`src/rtl/mem_indirect_seq_pkg.sv`:
```
// mem_indirect_seq_pkg: LC-3b opcode type, MEM-stage sequencer states and indirect-phase codes
package lc3b_types;

   typedef enum logic [3:0] {
      op_br   = 4'b0000,
      op_add  = 4'b0001,
      op_ldb  = 4'b0010,
      op_stb  = 4'b0011,
      op_jsr  = 4'b0100,
      op_and  = 4'b0101,
      op_ldr  = 4'b0110,
      op_str  = 4'b0111,
      op_rti  = 4'b1000,
      op_not  = 4'b1001,
      op_ldi  = 4'b1010,
      op_sti  = 4'b1011,
      op_jmp  = 4'b1100,
      op_shf  = 4'b1101,
      op_lea  = 4'b1110,
      op_trap = 4'b1111
   } lc3b_opcode;

   typedef enum logic [1:0] {IDLE, PTR, FINAL, DONE} mem_seq_state_t;

   localparam logic [1:0] IND_PTR   = 2'b00;
   localparam logic [1:0] IND_FINAL = 2'b01;
   localparam logic [1:0] IND_DONE  = 2'b10;

   function automatic logic is_indirect(input lc3b_opcode op);
      return op == op_ldi || op == op_sti;
   endfunction

endpackage

```
`src/rtl/mem_indirect_seq_wait_timer.sv`:
```
// seq_wait_timer: counts memory wait cycles, saturates at WAIT_LIMIT-1 and raises a sticky timeout
//   clk, reset   clock, synchronous active-high reset
//   active       sequencer is waiting on memory (PTR or FINAL)
//   clr          resp seen or state changing this cycle
//   timeout_err  sticky, cleared only by reset
module seq_wait_timer #(
   parameter int WAIT_LIMIT = 64
) (
   input  logic clk,
   input  logic reset,
   input  logic active,
   input  logic clr,
   output logic timeout_err
);

   localparam int W = $clog2(WAIT_LIMIT);
   localparam logic [W-1:0] MAX = W'(WAIT_LIMIT - 1);

   logic [W-1:0] wait_cnt;
   logic         inc;

   assign inc = active && !clr;

   always_ff @(posedge clk) begin
      if (reset) begin
         wait_cnt    <= '0;
         timeout_err <= 1'b0;
      end else begin
         wait_cnt    <= clr ? '0 : (inc && wait_cnt != MAX) ? wait_cnt + 1'b1 : wait_cnt;
         timeout_err <= timeout_err || (inc && wait_cnt == MAX);
      end
   end

endmodule

```
`src/rtl/mem_indirect_seq.sv`:
```
// mem_indirect_seq: MEM-stage sequencer running LDI/STI as pointer fetch + final access
//   op_code, req_valid, addr_in, wdata_in   instruction in MEM stage
//   resp, rdata                             memory completion strobe and read data
//   reset_counter                           clear request from stall logic
//   counter                                 indirect phase 00 ptr fetch, 01 final, 10 complete
//   mem_address                             ptr_q during final access, else addr_in
//   ptr_q, ldata_q                          latched pointer word and final load data
//   busy, timeout_err                       mid-transaction, sticky wait timeout
module mem_indirect_seq
   import lc3b_types::*;
#(
   parameter int DATA_WIDTH = 16,
   parameter int WAIT_LIMIT = 64
) (
   input  logic                  clk,
   input  logic                  reset,
   input  lc3b_opcode            op_code,
   input  logic                  req_valid,
   input  logic [DATA_WIDTH-1:0] addr_in,
   input  logic [DATA_WIDTH-1:0] wdata_in,
   input  logic                  resp,
   input  logic [DATA_WIDTH-1:0] rdata,
   input  logic                  reset_counter,
   output logic [1:0]            counter,
   output logic [DATA_WIDTH-1:0] mem_address,
   output logic [DATA_WIDTH-1:0] ptr_q,
   output logic [DATA_WIDTH-1:0] ldata_q,
   output logic                  busy,
   output logic                  timeout_err
);

   mem_seq_state_t state, st, state_n;
   lc3b_opcode     op_q;
   logic           unused;

   // store data is handled by the datapath; the sequencer only steers the address
   assign unused      = ^wdata_in;
   assign mem_address = counter == IND_FINAL ? ptr_q : addr_in;

   // an upset counter of 11 parks the sequencer in DONE until reset_counter
   always_comb begin
      st      = counter == 2'b11 ? DONE : state;
      state_n = reset_counter ? IDLE :
                st == IDLE    ? (req_valid && is_indirect(op_code) ? PTR : IDLE) :
                st == PTR     ? (resp ? FINAL : PTR) :
                st == FINAL   ? (resp ? DONE : FINAL) : DONE;
   end

   always_ff @(posedge clk) begin
      if (reset) begin
         state   <= IDLE;
         counter <= IND_PTR;
         op_q    <= op_br;
         ptr_q   <= '0;
         ldata_q <= '0;
         busy    <= 1'b0;
      end else begin
         state   <= state_n;
         counter <= state_n == FINAL ? IND_FINAL : state_n == DONE ? IND_DONE : IND_PTR;
         busy    <= state_n == PTR || state_n == FINAL;
         if (st == IDLE && state_n == PTR) op_q <= op_code;
         if (st == PTR && state_n == FINAL) ptr_q <= rdata;
         if (st == FINAL && state_n == DONE && op_q == op_ldi) ldata_q <= rdata;
      end
   end

   seq_wait_timer #(.WAIT_LIMIT(WAIT_LIMIT)) u_timer (
      .clk         (clk),
      .reset       (reset),
      .active      (st == PTR || st == FINAL),
      .clr         (resp || state_n != st),
      .timeout_err (timeout_err)
   );

endmodule

```
`config.mk`:
```
export PLATFORM = ihp-sg13g2
export DESIGN_NAME = mem_indirect_seq
export DESIGN_NICKNAME = d
export VERILOG_FILES = /design/src/rtl/mem_indirect_seq_pkg.sv /design/src/rtl/mem_indirect_seq_wait_timer.sv /design/src/rtl/mem_indirect_seq.sv
export SDC_FILE = /design/constraint.sdc
export NUM_CORES = 1
export LEC_CHECK = 0
export BUFFER_PORTS_ARGS = -buffer_cell sg13g2_buf_1
export CAP_MARGIN = 20
export CORE_ASPECT_RATIO = 0.5
export CORE_MARGIN = 30
export CORE_UTILIZATION = 35
export DETAILED_ROUTE_END_ITERATION = 12
export PLACE_DENSITY_LB_ADDON = 0.05
export SLEW_MARGIN = 20
export SYNTH_ARGS = -nofsm -noshare
export SYNTH_HDL_FRONTEND = slang
export SYNTH_HIERARCHICAL = 1
export SYNTH_SLANG_ARGS = --single-unit
```
`constraint.sdc`:
```
create_clock -name clk -period 1.7 [get_ports clk]
set_input_delay 0.255 -clock clk [delete_from_list [all_inputs] [get_ports clk]]
set_output_delay 0.255 -clock clk [all_outputs]
set_load 0.01 [all_outputs]
```
Word level (Yosys, flattened, before mapping)
Index checks and enable logic that the tools add are counted. Widths: inputs -> output; s select.

Memory bits (read-only): 0. Bits in latches: 0. Flip-flop bits (word level): 48. RAM bits: 0. Memories: 0.

Reductions and logical operators: 17. Bitwise operators: 0. Divide/modulo/power cells: 0. $lt $le $gt $ge: 0. Mux-type cells: 11. Add/subtract/negate cells: 1. Eq/ne operators: 13. Shift operators: 0. $mul: 0.

Operators by type and width (count): $mux 16 (1); $eq 4x4->1 const B (3); $mux 2 (6); $eq 2x2->1 const B (4); $logic_and 1x1->1 (8); $add 6x1->6 const B (1); $eq 2x1->1 const B (3); $eq 6x6->1 const B (1); $ne 6x6->1 const B (1); $logic_or 1x1->1 (5); $mux 1 (4); $reduce_or 2->1 (2); $logic_not 2->1 (1); $ne 2x2->1 (1); $logic_not 1->1 (1).

Logic depth before layout (Yosys ltp)
Gate-level depths: netlist of the first run.

Word-level depth: 13. Mapped depth: 7. Gate-level depth less buffers: 6.

By module
The synthesis of the first run kept the hierarchy.

By module, submodules not included: mem_indirect_seq (cells each 212, times used 1, area an instance 3725.0 sq um, sequential area each 2008.5 sq um); seq_wait_timer (cells each 39, times used 1, area an instance 647.7 sq um, sequential area each 342.9 sq um).

Least setup slack after synthesis of the first run
Ideal clock, no wire load.

Path kind: reg-to-reg. Start point: register counter[1]. End point: register u_timer.timeout_err. Required time: 1.577 ns. Setup time: 0.123 ns. Cell stages (with the launch flop): 8. Setup slack: 0.503 ns. Arrival time: 1.075 ns. Buffers on the path: 1. Path through: dfrbpq_1 -> a21o_1 -> nor4_2 -> nor2b_1 -> nand2b_1 -> or2_1 -> buf_2 -> o21ai_1.

Cells in the longest elaborated chain, start to end: 13. Elaborated cells on any way between the ends: 16. Those cells by class: eq/ne: 4; mux: 5; reduce/logical: 7.

Ends and longest elaborated chain: from (decl) (line mem_indirect_seq.sv:24) `output logic [1:0] counter,`; from (signal assigned) (line mem_indirect_seq.sv:59) `counter <= state_n == FINAL ? IND_FINAL : state_n == DONE ? IND_DONE : IND_PTR;`; $eq 2x2->1 (*) (line mem_indirect_seq.sv:42) `st = counter == 2'b11 ? DONE : state;`; $mux 2 (*) (line mem_indirect_seq.sv:42); $eq 2x2->1 (line mem_indirect_seq.sv:46, mem_indirect_seq.sv:70); $mux 1 (line mem_indirect_seq.sv:46) `st == FINAL ? (resp ? DONE : FINAL) : DONE;`; $mux 2 (line mem_indirect_seq.sv:45) `st == PTR ? (resp ? FINAL : PTR) :`; $mux 2 (line mem_indirect_seq.sv:44) `st == IDLE ? (req_valid && is_indirect(op_code) ? PTR : IDLE) :`; $mux 2 (line mem_indirect_seq.sv:43) `state_n = reset_counter ? IDLE :`; $ne 2x2->1 (line mem_indirect_seq.sv:71) `.clr (resp || state_n != st),`; $logic_or 1x1->1 (line mem_indirect_seq.sv:71); $logic_not 1->1 (line mem_indirect_seq_wait_timer.sv:22) `assign inc = active && !clr;`; $logic_and 1x1->1 (*) (line mem_indirect_seq_wait_timer.sv:22); $logic_and 1x1->1 (*) (line mem_indirect_seq_wait_timer.sv:30) `timeout_err <= timeout_err || (inc && wait_cnt == MAX);`; $logic_or 1x1->1 (*) (line mem_indirect_seq_wait_timer.sv:30); to (signal assigned) (line mem_indirect_seq_wait_timer.sv:30); to (decl) (line mem_indirect_seq_wait_timer.sv:13) `output logic timeout_err`.

Every way passes the cells marked *; elsewhere a longest branch is shown, timed or not. A chain may end at the register's enable or synchronous reset.

Final worst setup path of the first run
Start point: register counter[0]. End point: output mem_address[11].

Cells in the longest elaborated chain, start to end: 2.

Ends and longest elaborated chain: $eq 2x1->1 (line mem_indirect_seq.sv:38) `assign mem_address = counter == IND_FINAL ? ptr_q : addr_in;`; $mux 16 (line mem_indirect_seq.sv:38); to (decl) (line mem_indirect_seq.sv:25) `output logic [DATA_WIDTH-1:0] mem_address,`.

Every way passes these cells.

==> results.ini, run 1 <==
[layout]
fillers = 742
final_cell_area_sq_mm = 0.00556
drive_gt1_frac = 0.0524
instances_no_fill = 401
antenna_cells = 0
nets = 460
synthToLayoutAreaGrowth_pct = 27.2

[flow_run]
maxCapViolations = 0

[setup_path]
cp_max_fo = 8
crit_type = reg2out
cp-end-kind = output pin
start_kind = flop
required_ns = 1.44
arrival_ns = 1.16

[route]
drtIter0Drc = 92
antenna_left = 0
wl_per_cell_um = 26.7
via_per_inst = 5.08
num_vias = 2037
drc = 0
firstDrtPassIters = 4
metal2_length_mm = 6.23
dr_wl_metal4_um = 33
totalWireLength_mm = 10.7
dr_wl_metal3_mm = 4.44

[timing]
holdWs_ns = 0.248
final-setup-viol-count = 0
finalCritPeriodShare = 0.833
fin_crit_ns = 1.42
worst_pin_slew_ns = 0.335
hold_violations = 0
drv_fanout = 0
setup_tns_ns = 0
rsz0062_at_grt = false
drv_slew = 0
timing.fmax_mhz = 707
max-slew-margin-rel = 0.867
fin_skew_ns = 0.00331

[floorplanning]
nWellTaps = 0
die_w_um = 218
start_util = 0.367
dieArea_sq_mm = 0.0303
num_rows = 20
die_h_um = 139
ioPinCount = 109
core_region_area_sq_mm = 0.0119

[synthesis]
yosysTopAreaCell = dfrbpq_1
ys_ff_latch = 48
synthMuxAreaShare = 0.0664
yosys.area_share.simple = 0.212
synth_flop_cell = dfrbpq_1
syn_area_sq_mm = 0.00437
yosysMostFrequentCell = dfrbpq_1
synthCells = 251
synth_comb_area_leader = simple AND/OR/NAND/NOR gates
synth_compound_area_frac = 0.124
ys_warn_count = 4
synth_common_cells = 48 x dfrbpq_1, 39 x nand2_1, 36 x a21oi_1, 19 x nand3_1, 19 x o21ai_1
synth_cell_types = 33
synth-seq-area-share = 0.538
synth_xor_xnor_area_share = 0.00664
ys_top_cells_by_area = dfrbpq_1 54%, a21oi_1 7.5%, mux2_1 6.6%
synth_top_area_share = 0.538
synth.avg_cell_area_sq_um = 17.4

[clock_tree]
cts_root_buf = buf_8
clk_latency_ns = 0.18
cts_buffers = 9
clk_pin_slew_ns = 0.03
htreeDepth = 3
cts.repair.resized = 0
cts_buffer_depth = 2
clock_sinks = 48
cts_post_setup_buffers_inserted = 0
cts_tree = done
postCtsHoldBufs = 0

[global_route]
grt_first_pass_wirelength_mm = 16.2
antenna_found_initial = 0
grt_pass1_vias = 2310
grt_max_degree = 9
grt_util_all_layers = 0.0484
gr-total-overflow = 0

[placed_design]
portBuffers = 92
place_inst = 392
place_area_sq_mm = 0.00535
gp_congestion = 0.514
place_hpwl_mm = 9.11

[power_and_ir_drop]
max-vdd-ir-drop_mv = 6.63
power_density_mw_per_mm2 = 414
p_leak_nw = 412

[status]
status = complete, no violations

[min_path]
hold_class = in2reg

[registers in the layout, indices dropped and copies added, names as in the netlist]
signal	count
ptr_q	16
op_q	4
ldata_q	16
u_timer/timeout_err	1
u_timer/wait_cnt	6
busy	1
state	2
counter	2
[worst max-delay path, cell delays in order, from the launching register on]
cell      delay, ns
dfrbpq_1       0.23
nand2b_1       0.23
buf_1          0.24
mux2_1         0.18
buf_1          0.10
[worst paths after layout]
path | startpoint | end | slack, ns | depth (start not counted)
setup / recovery | counter[0]$_SDFF_PP0_ | mem_address[11] | 0.28 | 4
hold / removal | op_code[0] | op_q[0]$_SDFFE_PP0P_ | 0.25 | 3
setup reg to reg | counter[1]$_SDFF_PP0_ | u_timer/timeout_err$_SDFF_PP0_ | 0.32 | 6
hold reg to reg | u_timer/timeout_err$_SDFF_PP0_ | u_timer/timeout_err$_SDFF_PP0_ | 0.29 | 2
[report_power, final]
group	switching [mW]	internal (mW)
sequential	0.00158	1.53
combinational	0.0582	0.0372
clock	0.281	0.389
[through the flow]
step                utilization  total power [mW]  setup slack, ns
floorplan                     -              1.60            0.503
global placement          0.449              1.64            0.258
detailed placement        0.449              1.64            0.269
CTS                       0.467              2.32            0.238
global route              0.467              2.37            0.173
finish                    0.467              2.30            0.285
[cells by family (layout without fill, tap and decap cells)]
| family | Yosys count | after routing |
|---|---|---|
| mux | 16 | 16 |
| buf+inv | 21 | 125 |
| flops | 48 | 48 |
| other cells | 2 | 48 |
| simple gates | 104 | 104 |
| xor+xnor | 2 | 2 |
| compound gates | 58 | 58 |
[cell type report]
type                       instances  area [sq um]  area share
multi-input combinational        180          1790       0.321
tie                               48           348      0.0626
clock buffer                       9           212      0.0382
timing repair buffer             112           840       0.151
inverter                           4          21.8     0.00392
sequential                        48          2350       0.423
[per-layer routing]
| metal | GRT usage | up-vias | part of all wire |
|---|---|---|---|
| Metal1 | - | 1153 | - |
| Metal2 | 0.122 | 874 | 0.58 |
| Metal3 | 0.0764 | 10 | 0.42 |
| Metal4 | 0 | 0 | 0.0031 |
| Metal5 | 0 | - | 0 |
[cell usage in the layout, fill, tap and decap left out]
master,Yosys,final
a21o_1,1,1
a21oi_1,36,36
a21oi_2,1,1
a221oi_1,1,1
and2_1,4,4
and3_1,1,1
and3_2,1,1
and4_1,2,2
buf_1,9,108
buf_2,2,2
buf_4,3,1
buf_8,3,10
dfrbpq_1,48,48
inv_1,4,4
mux2_1,16,16
nand2_1,39,39
nand2_2,1,1
nand2b_1,7,7
nand3_1,19,19
nand4_1,1,1
nor2_1,10,10
nor2_2,1,1
nor2b_1,5,5
nor3_1,6,6
nor3_2,2,2
nor4_2,2,2
o21ai_1,19,19
or2_1,1,1
or3_1,1,1
or4_1,1,1
tiehi,2,48
xnor2_1,1,1
xor2_1,1,1
No activity file was read; power rests on OpenSTA's default activity.
==> run 2, diff against run 1 <==
--- a/config.mk
+++ b/config.mk
@@ -5,6 +5,7 @@
 export SDC_FILE = /design/constraint.sdc
 export NUM_CORES = 1
 export LEC_CHECK = 0
+export ABC_AREA = 1
 export BUFFER_PORTS_ARGS = -buffer_cell sg13g2_buf_1
 export CAP_MARGIN = 20
 export CORE_ASPECT_RATIO = 0.5
==> constraint.sdc (replaced) <==
create_clock -name clk -period 1.4 [get_ports clk]
set_input_delay 0.21 -clock clk [delete_from_list [all_inputs] [get_ports clk]]
set_output_delay 0.21 -clock clk [all_outputs]
set_load 0.01 [all_outputs]
==> run 2 against run 1 <==
Compared with the run above: critical path depth increased by 8; combinational power increased by 67%; sequential share of layout area down 2.3 points; synthesized cell count rose by 12%; core utilization decreased by 0.28 points; largest power group unchanged; wire length shrank 2.9%; clock skew hardly changed; highest routed layer unchanged; sequential power up 22%; register-to-register slack worse by 0.17 ns.
==> results.ini, run 2 <==
[global_route]
grt_pass1_vias = 2226
grt_util_all_layers = 0.0460
grt_first_pass_wirelength_mm = 15.6
antenna_found_initial = 0
grt_max_degree = 9
gr-total-overflow = 0

[timing]
hold_violations = 0
final-setup-viol-count = 0
drv_fanout = 0
fin_crit_ns = 1.25
worst_pin_slew_ns = 0.216
worst_slack_ns = 0.148
fin_skew_ns = 0.00293
setup_tns_ns = 0
timing.fmax_mhz = 798
max-slew-margin-rel = 0.914
finalCritPeriodShare = 0.895
rsz0062_at_grt = false
drv_slew = 0

[floorplanning]
die_h_um = 140
ioPinCount = 109
core_region_area_sq_mm = 0.0127
dieArea_sq_mm = 0.0309
nWellTaps = 0
start_util = 0.355
num_rows = 21
die_w_um = 221

[flow_run]
maxCapViolations = 0

[layout]
largestRegisters = ldata_q: 16 flops, ptr_q: 16 flops, u_timer/wait_cnt: 6 flops
antenna_cells = 0
final_common_cell = buf_1
synthToLayoutAreaGrowth_pct = 30.7
final_cell_mix = 112 x buf_1, 48 x tiehi, 46 x dfrbpq_1, 30 x inv_1, 29 x nand2_1
nets = 503
drive_gt1_frac = 0.122

[synthesis]
synth-seq-area-share = 0.521
synth_common_cells = 48 x dfrbpq_1, 30 x inv_1, 29 x nand2_1, 28 x nand3_1, 27 x a21oi_1
ys_top_cells_by_area = dfrbpq_1 52%, mux2_1 6.0%, nand3_1 5.6%
yosysMostFrequentCell = dfrbpq_1
synthCells = 281
synth_cell_types = 28
yosysTopAreaCell = dfrbpq_1
syn_area_sq_mm = 0.00451
ys_ff_latch = 48
synth_flop_cell = dfrbpq_1
synth_top_area_share = 0.521
ys_warn_count = 4
synth.avg_cell_area_sq_um = 16.1

[clock_tree]
cts_root_buf = buf_8
cts_tree = done
clk_latency_ns = 0.18
htreeDepth = 3
clk_pin_slew_ns = 0.03
cts_buffer_depth = 2
cts_buffers = 9
postCtsHoldBufs = 0
clock_sinks = 48

[route]
firstDrtPassIters = 4
via_per_inst = 4.76
num_vias = 2115
antenna_left = 0
wl_per_cell_um = 23.4
drtIter0Drc = 88
drc = 0
totalWireLength_mm = 10.4

[setup_path]
crit_start = counter[1]$_SDFF_PP0_
cp-end-kind = flop
reg2reg_from = counter[1]$_SDFF_PP0_
cp_max_fo = 4
crit_chain = nand2_2 > nand3_1 > nand2_1 > nand2_1 > nand2_1 > nand2_1 > nand3_1 > nor2b_2 > buf_2 > nand3_1 > nor2_1 > nor3_1
crit_family = simple AND/OR/NAND/NOR gates
start_kind = flop
required_ns = 1.45
arrival_ns = 1.31
slowest_delay_ns = 0.20
cp_slowest_cell = dfrbpq_2
crit_top_cell = nand2_1
crit_type = reg2reg
crit_buf_inv = 1

[power_and_ir_drop]
seq_power_share = 0.660
max-vdd-ir-drop_mv = 2.90
p_leak_nw = 447
p_int_mw = 2.41
power_frac_clock = 0.284
power_density_mw_per_mm2 = 482
switching_power_uw = 432
p_comb_frac = 0.056
p_total_mw = 2.84
switching_share = 0.152

[min_path]
hold_start = rdata[4]
hold_class = in2reg

[placed_design]
place_hpwl_mm = 9.02
dp_slack_ns = 0.0222
gp_congestion = 0.576
portBuffers = 92

[status]
status = complete, no violations

[run 2: path summary, 6_finish.rpt]
check	to	cells after the start	slack [ns]
worst min register to register	op_q[2]$_SDFFE_PP0P_	1	0.29
worst max-delay path	u_timer/wait_cnt[4]$_SDFFE_PP0P_	12	0.15
worst max register to register	u_timer/wait_cnt[4]$_SDFFE_PP0P_	12	0.15
worst min-delay path	ptr_q[4]$_SDFFE_PP0P_	3	0.21
[run 2: power groups by stage]
| stage | Clock, mW | Sequential, mW | Combinational, mW |
|---|---|---|---|
| 2_1_floorplan | 0 | 1.89 | 0.0897 |
| 3_3_place_gp | 0 | 1.89 | 0.159 |
| 3_5_place_dp | 0 | 1.89 | 0.161 |
| 5_1_grt | 0.886 | 1.87 | 0.183 |
| 6_report | 0.806 | 1.87 | 0.159 |
| 4_1_cts | 0.841 | 1.87 | 0.161 |
[run 2: kinds of logic after synthesis]
group | Yosys count | share of synthesized area
simple gates | 121 | 0.241
xor+xnor | 2 | 0.00644
other cells | 2 | 0.00322
mux | 15 | 0.0603
buf+inv | 46 | 0.0708
flops | 48 | 0.521
compound gates | 47 | 0.0973
[run 2: stage by stage]
step	cell area (sq um)	utilization	hold slack [ns]	cells
final	5890	0.464	0.212	444
after global routing	5890	0.464	0.197	444
after CTS	5870	0.463	0.200	442
after detailed placement	5660	0.446	0.288	433
after global placement	5660	0.446	0.277	433
after floorplan	4840	-	0.263	327
[run 2: area by class of cell]
cell class / instances / area, sq um
sequential: 48 / 2360
timing repair buffer: 121 / 967
tie: 48 / 348
multi-input combinational: 185 / 1830
fill: 787 / 6790
inverter: 33 / 185
clock buffer: 9 / 212
[run 2: worst register-to-register path: stages, from the launching register on]
cell and delay (ns):
dfrbpq_2 0.20, nand2_2 0.09, nand3_1 0.05, nand2_1 0.05
nand2_1 0.08, nand2_1 0.08, nand2_1 0.05, nand3_1 0.11
nor2b_2 0.10, buf_2 0.11, nand3_1 0.10, nor2_1 0.07
nor3_1 0.04
[run 2: what timing repair did]
| action | CTS | global route |
|---|---|---|
| setup buffers | 0 | 2 |
| resized for setup | 0 | 2 |
| setup endpoints to repair | 0 | 5 |
[run 2: layer usage]
metal / wire length, um / GRT usage / share of wire
Metal2: 6140 / 0.118 / 0.59
Metal3: 4220 / 0.0711 / 0.41
Metal4: 29 / 0 / 0.0028
Metal5: 0 / 0 / 0
==> run 3, diff against run 2 <==
--- a/config.mk
+++ b/config.mk
@@ -12,7 +12,9 @@
 export CORE_MARGIN = 30
 export CORE_UTILIZATION = 35
 export DETAILED_ROUTE_END_ITERATION = 12
+export MAX_ROUTING_LAYER = Metal4
 export PLACE_DENSITY_LB_ADDON = 0.05
+export RECOVER_POWER = 50
 export SLEW_MARGIN = 20
 export SYNTH_ARGS = -nofsm -noshare
 export SYNTH_HDL_FRONTEND = slang
==> run 3 against run 2 <==
Compared with the run above: critical path depth shrank 8; sequential cell count is the same; global-route usage grew 1.8 points; die area is the same; largest cell class unchanged; final cell count is the same; total power is essentially flat; worst hold slack is essentially flat; count of clock-buffer cells in the layout is the same; via count grew 0.33%; critical endpoint is now mem_address[3]; critical path type is now reg2out; first-iteration DRC count grew 26%.
==> results.ini, run 3 (synthesis gave the netlist of run 2 again) <==
[setup_path]
cp_slowest_cell = buf_1
crit_top_cell = buf_1
cp_max_fo = 8
slowest_delay_ns = 0.23
cp-end-kind = output pin
reg2reg_from = counter[1]$_SDFF_PP0_
crit_type = reg2out
start_kind = flop
crit_chain = nand2b_1 > buf_1 > mux2_1 > buf_1
r2r-end = u_timer/wait_cnt[4]$_SDFFE_PP0P_
required_ns = 1.19
crit_buf_inv = 2
arrival_ns = 1.04
crit_family = buffers and inverters
rr_worst_depth = 12
r2r_slack_ns = 0.16

[floorplanning]
nWellTaps = 0
die_h_um = 140
start_util = 0.355
ioPinCount = 109
die_w_um = 221
dieArea_sq_mm = 0.0309
core_region_area_sq_mm = 0.0127
num_rows = 21

[timing]
drv_fanout = 0
fin_crit_ns = 1.25
final-setup-viol-count = 0
fin_skew_ns = 0.00228
holdWs_ns = 0.212
worst_pin_slew_ns = 0.221
timing.fmax_mhz = 801
max-slew-margin-rel = 0.912
setup_tns_ns = 0
rsz0062_at_grt = false
hold_violations = 0
drv_slew = 0
finalCritPeriodShare = 0.892

[route]
firstDrtPassIters = 4
num_vias = 2122
via_per_inst = 4.78
drtIter0Drc = 111
antenna_left = 0
metal2_length_mm = 6.13
wl_per_cell_um = 23.4
totalWireLength_mm = 10.4
dr_wl_metal4_um = 23
drc = 0
dr_wl_metal3_mm = 4.23

[clock_tree]
cts_root_buf = buf_8
cts_buffers = 9
postCtsHoldBufs = 0
clk_latency_ns = 0.18
clk_pin_slew_ns = 0.03
clock_sinks = 48
cts_tree = done
cts_buffer_depth = 2
htreeDepth = 3

[global_route]
antenna_found_initial = 0
grt_pass1_vias = 2245
grt_max_degree = 9
gr-total-overflow = 0
grt_util_all_layers = 0.0637
grt_first_pass_wirelength_mm = 15.7

[layout]
fillers = 789
final_cell_mix = 113 x buf_1, 48 x tiehi, 46 x dfrbpq_1, 30 x inv_1, 30 x nand2_1
nets = 503
drive_gt1_frac = 0.117
synthToLayoutAreaGrowth_pct = 30.5
multi_input_comb_area_sq_mm = 0.00182
antenna_cells = 0
seqCellArea_sq_mm = 0.00236
final_common_cell = buf_1
largestRegisters = ldata_q: 16 flops, ptr_q: 16 flops, u_timer/wait_cnt: 6 flops

[power_and_ir_drop]
max-vdd-ir-drop_mv = 2.92
switching_share = 0.152
p_comb_frac = 0.056
p_total_mw = 2.84
seq_power_share = 0.660
p_int_mw = 2.41
power_frac_clock = 0.284
p_leak_nw = 446
switching_power_uw = 431
power_density_mw_per_mm2 = 482

[placed_design]
place_hpwl_mm = 9.02
portBuffers = 92
gp_congestion = 0.721

[min_path]
holdPathStages = 3
whs_endpoint = ptr_q[4]$_SDFFE_PP0P_
hold_start = rdata[4]
hold_class = in2reg

[status]
status = complete, no violations

[flow_run]
maxCapViolations = 0

==> run 3: power groups by stage <==
stage                     Sequential (mW)  Clock, mW  Combinational [mW]
after floorplan                      1.89          0              0.0897
after global placement               1.89          0               0.159
after detailed placement             1.89          0               0.161
after CTS                            1.87      0.841               0.161
after global routing                 1.87      0.888               0.183
final                                1.87      0.805               0.159
==> run 3: worst max path at each step <==
stage / startpoint / end / slack [ns] / depth (start not counted)
after floorplan: counter[1]$_SDFF_PP0_ / u_timer/wait_cnt[4]$_SDFFE_PP0P_ / 0.11 / 12
after global placement: op_code[2] / u_timer/wait_cnt[4]$_SDFFE_PP0P_ / 0.05 / 12
after detailed placement: op_code[2] / u_timer/wait_cnt[4]$_SDFFE_PP0P_ / 0.02 / 12
after CTS: counter[1]$_SDFF_PP0_ / u_timer/wait_cnt[4]$_SDFFE_PP0P_ / 0.07 / 11
after global routing: counter[1]$_SDFF_PP0_ / u_timer/wait_cnt[4]$_SDFFE_PP0P_ / 0.003 / 11
final: counter[1]$_SDFF_PP0_ / mem_address[3] / 0.15 / 4
==> run 3: tightest hold or removal path, stage by stage <==
cell	delay [ns]
buf_1	0.05
inv_1	0.04
a21oi_1	0.05
==> run 3: repair_timing <==
item / in CTS / in global routing
gates resized for setup: 0 / 2
setup buffers: 0 / 2
endpoints found under the setup margin: 0 / 5
==> run 3: through the flow <==
stage / cell area (sq um) / util / setup WS (ns) / std cells
3_3_place_gp: 5660 / 0.446 / 0.0544 / 433
6_report: 5890 / 0.464 / 0.152 / 444
2_1_floorplan: 4840 / - / 0.112 / 327
5_1_grt: 5890 / 0.464 / 0.00297 / 444
4_1_cts: 5870 / 0.463 / 0.0694 / 442
3_5_place_dp: 5660 / 0.446 / 0.0222 / 433
==> run 3: cell type report <==
class	count	area share
repair buffers	121	0.164
inverters	33	0.0314
tie cells	48	0.0592
flip-flops and latches	48	0.400
clock buffers	9	0.0361
multi-input cells	185	0.309
==> run 3: layer usage <==
| layer | vias to the layer above | share of wire | global-route usage |
|---|---|---|---|
| Metal1 | 1228 | - | - |
| Metal2 | 889 | 0.59 | 0.118 |
| Metal3 | 5 | 0.41 | 0.0711 |
| Metal4 | 0 | 0.0022 | 0 |
| Metal5 | - | 0 | - |
